**src/rtl/stack_host_driver.sv**
```systemverilog
// Host-side sequencer for the external stack chip: request/response channels
// in front, push/pop strobes, shared data bus and done handshake behind.
module stack_host_driver #(
    parameter int DATA_W  = 8,
    parameter int DEPTH   = 32,
    parameter int GAP     = 2,
    parameter int TIMEOUT = 255,
    localparam int DPW    = $clog2(DEPTH + 1)
) (
    input  logic              clk,
    input  logic              rst,
    input  logic              req_valid,
    output logic              req_ready,
    input  logic              req_op,
    input  logic [DATA_W-1:0] req_data,
    output logic              rsp_valid,
    input  logic              rsp_ready,
    output logic [DATA_W-1:0] rsp_data,
    output logic [1:0]        rsp_err,
    output logic              stk_push,
    output logic              stk_pop,
    output logic [DATA_W-1:0] stk_data_out,
    output logic              stk_data_oe,
    input  logic [DATA_W-1:0] stk_data_in,
    input  logic              stk_done,
    output logic [DPW-1:0]    depth,
    output logic              full,
    output logic              empty
);

    localparam int CMAX = (TIMEOUT > GAP) ? TIMEOUT : GAP;
    localparam int CW   = $clog2(CMAX + 1);

    localparam logic [1:0] ERR_OK    = 2'b00;
    localparam logic [1:0] ERR_OVER  = 2'b01;
    localparam logic [1:0] ERR_UNDER = 2'b10;
    localparam logic [1:0] ERR_TMO   = 2'b11;

    typedef enum logic [2:0] {
        S_IDLE,
        S_SETUP,
        S_STROBE,
        S_GAP_WAIT,
        S_WAIT_DONE,
        S_CAPTURE,
        S_RESP
    } state_e;

    state_e            state_q, state_d;
    logic              op_q, op_d;
    logic [DATA_W-1:0] data_q, data_d;
    logic [CW-1:0]     cnt_q, cnt_d;
    logic [DPW-1:0]    depth_q, depth_d;
    logic [DATA_W-1:0] rsp_data_q, rsp_data_d;
    logic [1:0]        rsp_err_q, rsp_err_d;
    logic              oe;

    always_ff @(posedge clk) begin
        if (rst) begin
            state_q    <= S_IDLE;
            op_q       <= 1'b0;
            data_q     <= '0;
            cnt_q      <= '0;
            depth_q    <= '0;
            rsp_data_q <= '0;
            rsp_err_q  <= ERR_OK;
        end else begin
            state_q    <= state_d;
            op_q       <= op_d;
            data_q     <= data_d;
            cnt_q      <= cnt_d;
            depth_q    <= depth_d;
            rsp_data_q <= rsp_data_d;
            rsp_err_q  <= rsp_err_d;
        end
    end

    always_comb begin
        state_d    = state_q;
        op_d       = op_q;
        data_d     = data_q;
        cnt_d      = cnt_q;
        depth_d    = depth_q;
        rsp_data_d = rsp_data_q;
        rsp_err_d  = rsp_err_q;
        oe         = 1'b0;
        stk_push   = 1'b0;
        stk_pop    = 1'b0;
        rsp_valid  = 1'b0;
        unique case (state_q)
            S_IDLE: begin
                if (req_valid) begin
                    op_d       = req_op;
                    data_d     = req_data;
                    rsp_data_d = '0;
                    cnt_d      = '0;
                    // Capacity violations are answered locally, no bus cycle.
                    if (!req_op && depth_q == DPW'(DEPTH)) begin
                        rsp_err_d = ERR_OVER;
                        state_d   = S_RESP;
                    end else if (req_op && depth_q == '0) begin
                        rsp_err_d = ERR_UNDER;
                        state_d   = S_RESP;
                    end else begin
                        state_d = S_SETUP;
                    end
                end
            end
            S_SETUP: begin
                oe      = !op_q;
                state_d = S_STROBE;
            end
            S_STROBE: begin
                oe       = !op_q;
                stk_push = !op_q;
                stk_pop  = op_q;
                cnt_d    = '0;
                state_d  = S_GAP_WAIT;
            end
            S_GAP_WAIT: begin
                oe = !op_q;
                if (cnt_q == CW'(GAP - 1)) begin
                    cnt_d   = '0;
                    state_d = S_WAIT_DONE;
                end else begin
                    cnt_d = cnt_q + CW'(1);
                end
            end
            S_WAIT_DONE: begin
                oe = !op_q;
                if (stk_done) begin
                    if (op_q) begin
                        state_d = S_CAPTURE;
                    end else begin
                        rsp_err_d = ERR_OK;
                        depth_d   = depth_q + DPW'(1);
                        state_d   = S_RESP;
                    end
                end else if (cnt_q == CW'(TIMEOUT - 1)) begin
                    rsp_err_d = ERR_TMO;
                    state_d   = S_RESP;
                end else begin
                    cnt_d = cnt_q + CW'(1);
                end
            end
            S_CAPTURE: begin
                rsp_data_d = stk_data_in;
                rsp_err_d  = ERR_OK;
                depth_d    = depth_q - DPW'(1);
                state_d    = S_RESP;
            end
            S_RESP: begin
                rsp_valid = 1'b1;
                if (rsp_ready) begin
                    state_d = S_IDLE;
                end
            end
            default: state_d = S_IDLE;
        endcase
    end

    assign req_ready    = (state_q == S_IDLE) && !rst;
    assign stk_data_oe  = oe;
    assign stk_data_out = oe ? data_q : '0;
    assign rsp_data     = rsp_data_q;
    assign rsp_err      = rsp_err_q;
    assign depth        = depth_q;
    assign full         = (depth_q == DPW'(DEPTH));
    assign empty        = (depth_q == '0);

endmodule

```
**config.mk**
```make
export PLATFORM = ihp-sg13g2
export DESIGN_NAME = stack_host_driver
export DESIGN_NICKNAME = d
export VERILOG_FILES = /design/src/rtl/stack_host_driver.sv
export SDC_FILE = /design/constraint.sdc
export NUM_CORES = 1
export LEC_CHECK = 0
export ABC_AREA = 1
export BUFFER_PORTS_ARGS = -buffer_cell sg13g2_buf_2
export CORE_ASPECT_RATIO = 0.7
export CORE_MARGIN = 30
export CORE_UTILIZATION = 50
export DETAILED_ROUTE_END_ITERATION = 6
export GPL_TIMING_DRIVEN = 0
export PLACE_DENSITY = 0.83
export SLEW_MARGIN = 20
export SYNTH_ARGS = -nofsm -noshare
export SYNTH_HDL_FRONTEND = slang
export SYNTH_SLANG_ARGS = --single-unit
```
**constraint.sdc**
```tcl
create_clock -name clk -period 1.1 [get_ports clk]
set_input_delay 0.11 -clock clk [delete_from_list [all_inputs] [get_ports clk]]
set_output_delay 0.11 -clock clk [all_outputs]
set_load 0.02 [all_outputs]
```
==> metrics.md, run 1 <==
| Metric | Value |
|---|---|
| Routed WL per cell | 24.1 um |
| Final HPWL DP | 6.89 mm |
| Gpl congestion | 0.541 |
| Die width | 167 um |
| Initial antenna violation count | 0 |
| Critical Path RT | 1.23 ns |
| Max FO, Critical Path | 5 |
| CTS clk-pin slew, worst paths | 0.04 ns |
| PwrDens | 1020 mW/mm2 |
| Gate Count Post-Synth | 298 |
| Setup ws final | -0.0956 ns |
| Starting Density | 52.5% |
| Arrival time at the worst endpoint | 1.32 ns |
| Peak Freq | 836 MHz |
| Crit Path Category | reg -> reg |
| Max clock buf depth | 2 |
| Post-route ant nets | 0 |
| Cells after DPL | 392 |
| Post-Route WL | 11.0 mm |
| Slew Limit Fails | 0 |
| Die area | 0.0226 mm2 |
| TritonCTS clock tree | built |
| Max-fanout violation count | 0 |
| Overall die height | 135 um |
| Status | finished with violations |
| Lkg Pwr | 162 nW |
| Register bit total from synthesis | 36 |
| Core box area | 0.00765 mm2 |
| DRT iter0 DRCs | 192 |
| CP endpoint kind | flip-flop |
| Clock root buffer | buf_4 |
| Share of cells above drive strength 1 | 36.2% |
| ANT cells | 0 |
| Clock latency on the worst-skew pair | 0.24 ns |
| Vias/cell | 5.67 |
| Synth cell types | 28 |
| RSZ-0062 raised after global routing | yes |
| Total grt overflow | 0 |
| Largest net degree at the start of global routing | 9 |
| TNS Setup | -1.26 ns |
| Final hold viol count | 0 |
| Mapped Area | 0.00402 mm2 |
| Most common cell after layout, fill and taps aside | buf_2 |
| Sequential share of the synthesized area | 43.9% |
| Tapcell count | 0 |
| GRT Resource Usage Total | 5.48% |
| Finished Layout Cells | 456 |
| Commonest cells after routing, fill and taps aside | buf_2, buf_1, inv_1 |
| Final period util | 109% |
| Hold Crit Class | in -> reg |
| Worst vdd rail ir drop | 9.45 mV |
| Via count | 2584 |
| Setup Viol. Count Final | 27 |
| First-pass GRT wire length | 13.7 mm |
| Avg Inst Size Synth | 13.5 um2 |
| Layout Skew | 0.00647 ns |
| CP startpoint kind | flip-flop |
| P&R area growth vs syn | 42.6% |
| Row cnt | 19 |
| Crit path time final | 1.20 ns |
| Sink Count | 36 |
| Yosys Warn Count | 1 |
| Worst-margin pin slew | 0.215 ns |
| Drc violations | 0 |
| H-tree levels | 3 |
| Drt pass-1 iters | 4 |
| Vias in the first global route | 2228 |
| Nets@finish | 476 |
| CTS buffer count | 9 |
| I/O Buffers | 51 |
| Failing checks | setup timing |
| IO Count | 53 |
| Max-Slew Margin vs Limit | 91.4% |
| Max Cap Viol | 0 |
path summary, 6_finish.rpt:
kind,cells after the start,to,slack (ns),start
worst min-delay path,3,rsp_data[0]$_SDFFE_PP0P_,0.07,stk_data_in[0]
worst max register to register,10,depth[5]$_SDFFE_PP0P_,-0.1,state_q[1]$_SDFFE_PP0P_
worst min register to register,2,data_q[3]$_SDFFE_PP0P_,0.31,data_q[3]$_SDFFE_PP0P_
worst max-delay path,10,depth[5]$_SDFFE_PP0P_,-0.1,state_q[1]$_SDFFE_PP0P_
repair_timing:
item	in CTS	in global routing
endpoints found under the hold margin	0	0
pin swaps	14	28
hold buffers	0	0
setup endpoints to repair	50	46
setup buffers	15	38
gates resized for setup	39	56
layer usage:
layer	vias up	wire length, um	GRT usage (%)
Metal3	184	4380	8.91
Metal1	1271	-	-
Metal5	-	29	0
Metal4	6	1110	0.101
Metal2	1123	5470	13.5
where the power goes:
part	total [mW]	internal, mW	switching (mW)
clock network	0.636	0.310	0.325
logic	2.92	1.23	1.69
registers	2.32	2.15	0.167
kinds of logic after synthesis:
family	after synthesis	synth area share [%]
AND/OR/NAND/NOR	141	29.7
AO/OA/AOI/OAI	61	14.4
buffers and inverters	52	9.31
flip-flops	36	43.9
XOR/XNOR	7	2.53
other	1	0.181
cells in the mapped netlist (all sizes together):
cell type	number	area [um2]
nor2	48	367
nand2	47	374
inv	43	249
dfrbpq	36	1760
a21oi	31	292
o21ai	22	200
nor3	16	160
nand3	12	109
buf	9	125
a22oi	8	86.8
nor2b	8	79.8
nand2b	5	45.4
xnor2	5	72.6
nand4	2	21.8
xor2	2	29.0
and3	1	12.7
nand3b	1	12.7
nor4	1	10.9
tiehi	1	7.26
registers in the layout, summed over array words and instances (netlist names):
register  flops
cnt_q         8
data_q        8
rsp_data      8
depth         6
state_q       3
rsp_err       2
op_q          1
layout make-up:
type | count | area (um2)
inverter | 43 | 278
fill | 335 | 1920
clock buffer | 9 | 131
sequential | 36 | 1780
buffer | 8 | 88.9
timing repair buffer | 111 | 1090
multi-input combinational | 209 | 2080
clock inverter | 4 | 21.8
tie | 36 | 261
through the flow:
stage                     utilization, %  hold slack [ns]  power, mW  worst slack, ns  cell area, um2
after floorplan                        -            0.234       3.64         -0.00503            4270
after global placement              61.9            0.279       4.16           -0.102            4730
after detailed placement            62.6            0.285       4.23           -0.401            4790
after CTS                           67.6           0.0536       5.12          -0.0451            5170
after global routing                74.9           0.0385       6.16           -0.168            5730
final                               74.9           0.0707       5.87          -0.0956            5730
worst max-delay path, stage by stage (launching register included):
cell and delay, ns:
dfrbpq_2 0.26, inv_8 0.04, nand3_1 0.04, buf_4 0.11
xor2_1 0.16, buf_1 0.12, nor3_2 0.04, nor2b_2 0.07
nand3_1 0.12, nand2_1 0.08, nor2b_2 0.04
Power figures use the tool's default switching activity.
==> inputs of run 2 (changes only) <==
--- a/config.mk
+++ b/config.mk
@@ -9,10 +9,11 @@
 export BUFFER_PORTS_ARGS = -buffer_cell sg13g2_buf_2
 export CORE_ASPECT_RATIO = 0.7
 export CORE_MARGIN = 30
-export CORE_UTILIZATION = 50
+export CORE_UTILIZATION = 45
+export CTS_BUF_LIST = sg13g2_buf_16
 export DETAILED_ROUTE_END_ITERATION = 6
 export GPL_TIMING_DRIVEN = 0
-export PLACE_DENSITY = 0.83
+export PLACE_DENSITY = 0.76
 export SLEW_MARGIN = 20
 export SYNTH_ARGS = -nofsm -noshare
 export SYNTH_HDL_FRONTEND = slang
==> run 2 against run 1 <==
The run still ends with setup timing unresolved; sequential power is essentially flat; combinational power shrank 7%; sequential cell count is the same; clock power grew to 2.6 times the previous value; first-iteration DRC count shrank 20%; global-route usage shrank 0.17 points; final cell count shrank 0.66%; utilization shrank 4.6 points; clock-buffer cell count is the same; sequential share of layout area shrank 1.2 points; non-clock buffer count shrank 3; largest cell class unchanged; total power grew 14%.
==> metrics.md, run 2 (synthesis results as in run 1) <==
| Metric | Value |
|---|---|
| Status | finished with violations |
| Failing checks | setup timing |
| P&R area growth vs syn | 48.5% |
| DRT iter0 DRCs | 153 |
| Setup Viol. Count Final | 18 |
| PwrDens | 1120 mW/mm2 |
| Max-fanout violation count | 0 |
| CP endpoint kind | flip-flop |
| Critical Path RT | 1.14 ns |
| Slew Limit Fails | 0 |
| H-tree levels | 3 |
| Net Sw Frac | 32.9% |
| Vias/cell | 5.42 |
| Worst vdd rail ir drop | 19.3 mV |
| Top Family by Delay on Critical Path | simple AND/OR/NAND/NOR gates |
| Post-Route WL | 10.2 mm |
| Total grt overflow | 0 |
| Power Total | 6.70 mW |
| Setup ws final | -0.108 ns |
| RSZ-0062 raised after global routing | yes |
| Vias in the first global route | 2302 |
| Hold Path Stages | 3 |
| Worst path bufs/invs | 1 |
| Share of cells above drive strength 1 | 36.2% |
| GR Layer Usage Metal4 | 0% |
| Hold Crit Class | in -> reg |
| ANT cells | 0 |
| Initial antenna violation count | 0 |
| Hold-fix buffers, CTS | 0 |
| Max FO, Critical Path | 4 |
| CP startpoint kind | flip-flop |
| Clock power frac | 24.8% |
| Max clock buf depth | 2 |
| Int Pwr | 4.50 mW |
| GRT Resource Usage Total | 5.31% |
| Reg2Reg Capture Point | state_q[0]$_SDFFE_PP0P_ |
| Nets@finish | 473 |
| Most common cell after layout, fill and taps aside | buf_1 |
| Core box area | 0.00849 mm2 |
| Slowest cell on crit path | nand4_1 |
| Tapcell count | 0 |
| Seq pwr share | 34.7% |
| R2r startpoint | cnt_q[1]$_SDFFE_PP0P_ |
| Post-route ant nets | 0 |
| Layout Skew | 0.00213 ns |
| Hold Path Sink | rsp_data[7]$_SDFFE_PP0P_ |
| Max-Slew Margin vs Limit | 91.7% |
| CTS clk-pin slew, worst paths | 0.02 ns |
| Row cnt | 20 |
| Worst-margin pin slew | 0.207 ns |
| Worst R2R Path Depth | 9 |
| Final hold viol count | 0 |
| Drt pass-1 iters | 4 |
| Peak Freq | 828 MHz |
| CTS buffer count | 9 |
| CP Cell Sequence | inv_4 > nor2_2 > nand4_1 > nand2_1 > nand2_2 > nor2_2 > nand3_1 > nor2b_1 > nor2b_1 |
| Arrival time at the worst endpoint | 1.25 ns |
| Reg2Reg Setup Slack | -0.11 ns |
| Gpl congestion | 0.523 |
| Die width | 173 um |
| Largest net degree at the start of global routing | 9 |
| Min-delay src | stk_data_in[7] |
| Metal2 usage | 13.3% |
| Final period util | 110% |
| Routed WL per cell | 22.6 um |
| Crit Path Category | reg -> reg |
| Sink Count | 36 |
| Commonest cells after routing, fill and taps aside | buf_1, buf_2, inv_1 |
| Max Cap Viol | 0 |
| I/O Buffers | 51 |
| TNS Setup | -0.457 ns |
| IO Count | 53 |
| Final HPWL DP | 6.82 mm |
| Switch Pwr | 2.20 mW |
| Global-route track usage on Metal3 | 8.50% |
| Global route hottest layer | Metal2 |
| Crit path time final | 1.21 ns |
| Starting Density | 47.3% |
| Via count | 2453 |
| Max incr delay on CP | 0.22 ns |
| Overall die height | 139 um |
| First-pass GRT wire length | 14.6 mm |
| Cell Area, Placed | 0.00479 mm2 |
| Drc violations | 0 |
| Die area | 0.0240 mm2 |
| Comb power frac | 40.6% |
| Setup WS pre-CTS | -0.352 ns |
| Clock root buffer | buf_16 |
| Final Cell Area | 0.00597 mm2 |
| TritonCTS clock tree | built |
| Clock latency on the worst-skew pair | 0.16 ns |
| CP Depth | 9 |
| Lkg Pwr | 209 nW |
run 2: cell types whose count changed in the layout (fill, tap and decap cells not counted), moves of 5 or more:
| cell | before | now |
|---|---|---|
| buf_4 | 13 | 2 |
| buf_1 | 50 | 55 |
| buf_16 | 1 | 11 |
| a21oi_1 | 25 | 18 |
| a21oi_2 | 6 | 13 |
run 2: through the flow:
step           util, %  hold slack (ns)  cells
6_report          70.3            0.146    453
5_1_grt           70.3            0.138    453
4_1_cts           63.7            0.128    422
3_5_place_dp      56.4            0.285    392
3_3_place_gp      55.7            0.281    384
2_1_floorplan        -            0.234    333
run 2: how the worst max path moves through the flow:
stage | slack, ns | start | to
3_5_place_dp | -0.35 | state_q[2]$_SDFFE_PP0P_ | rsp_data[5]$_SDFFE_PP0P_
6_report | -0.11 | cnt_q[1]$_SDFFE_PP0P_ | state_q[0]$_SDFFE_PP0P_
2_1_floorplan | -0.005 | state_q[1]$_SDFFE_PP0P_ | stk_data_out[0]
5_1_grt | -0.20 | cnt_q[1]$_SDFFE_PP0P_ | state_q[0]$_SDFFE_PP0P_
4_1_cts | 0.001 | cnt_q[1]$_SDFFE_PP0P_ | cnt_q[6]$_SDFFE_PP0P_
3_3_place_gp | -0.11 | state_q[1]$_SDFFE_PP0P_ | depth[3]$_SDFFE_PP0P_
run 2: power by group through the flow:
| stage | Clock [mW] | Combinational [mW] | Sequential [mW] |
|---|---|---|---|
| floorplan | 0 | 1.31 | 2.33 |
| global placement | 0 | 1.87 | 2.30 |
| detailed placement | 0 | 1.92 | 2.31 |
| CTS | 1.67 | 2.07 | 2.31 |
| global route | 1.73 | 2.95 | 2.34 |
| finish | 1.66 | 2.72 | 2.32 |
run 2: worst reg2reg max path, stage delays in order, from the launching register on:
cell and delay (ns):
dfrbpq_2 0.21, inv_4 0.04, nor2_2 0.07, nand4_1 0.22
nand2_1 0.10, nand2_2 0.07, nor2_2 0.11, nand3_1 0.11
nor2b_1 0.10, nor2b_1 0.07
run 2: repair_timing:
| item | CTS | global route |
|---|---|---|
| setup endpoints to repair | 47 | 46 |
| resized for setup | 33 | 64 |
| setup buffers | 18 | 34 |
| pin swaps | 13 | 38 |
run 2: area by class of cell:
| cell class | count | area, um2 |
|---|---|---|
| fillers | 384 | 2530 |
| multi-input cells | 209 | 2100 |
| flip-flops and latches | 36 | 1790 |
| repair buffers | 109 | 1030 |
| clock buffers | 9 | 408 |
| inverters | 43 | 281 |
| tie cells | 36 | 261 |
| plain buffers | 7 | 74.4 |
| clock inverters | 4 | 21.8 |
run 2: metal layers:
| layer | up-vias | wire length, um | part of all wire [%] |
|---|---|---|---|
| Metal5 | - | 0 | 0 |
| Metal4 | 0 | 762 | 7.4 |
| Metal3 | 107 | 4130 | 40 |
| Metal2 | 1080 | 5340 | 52 |
| Metal1 | 1266 | - | - |
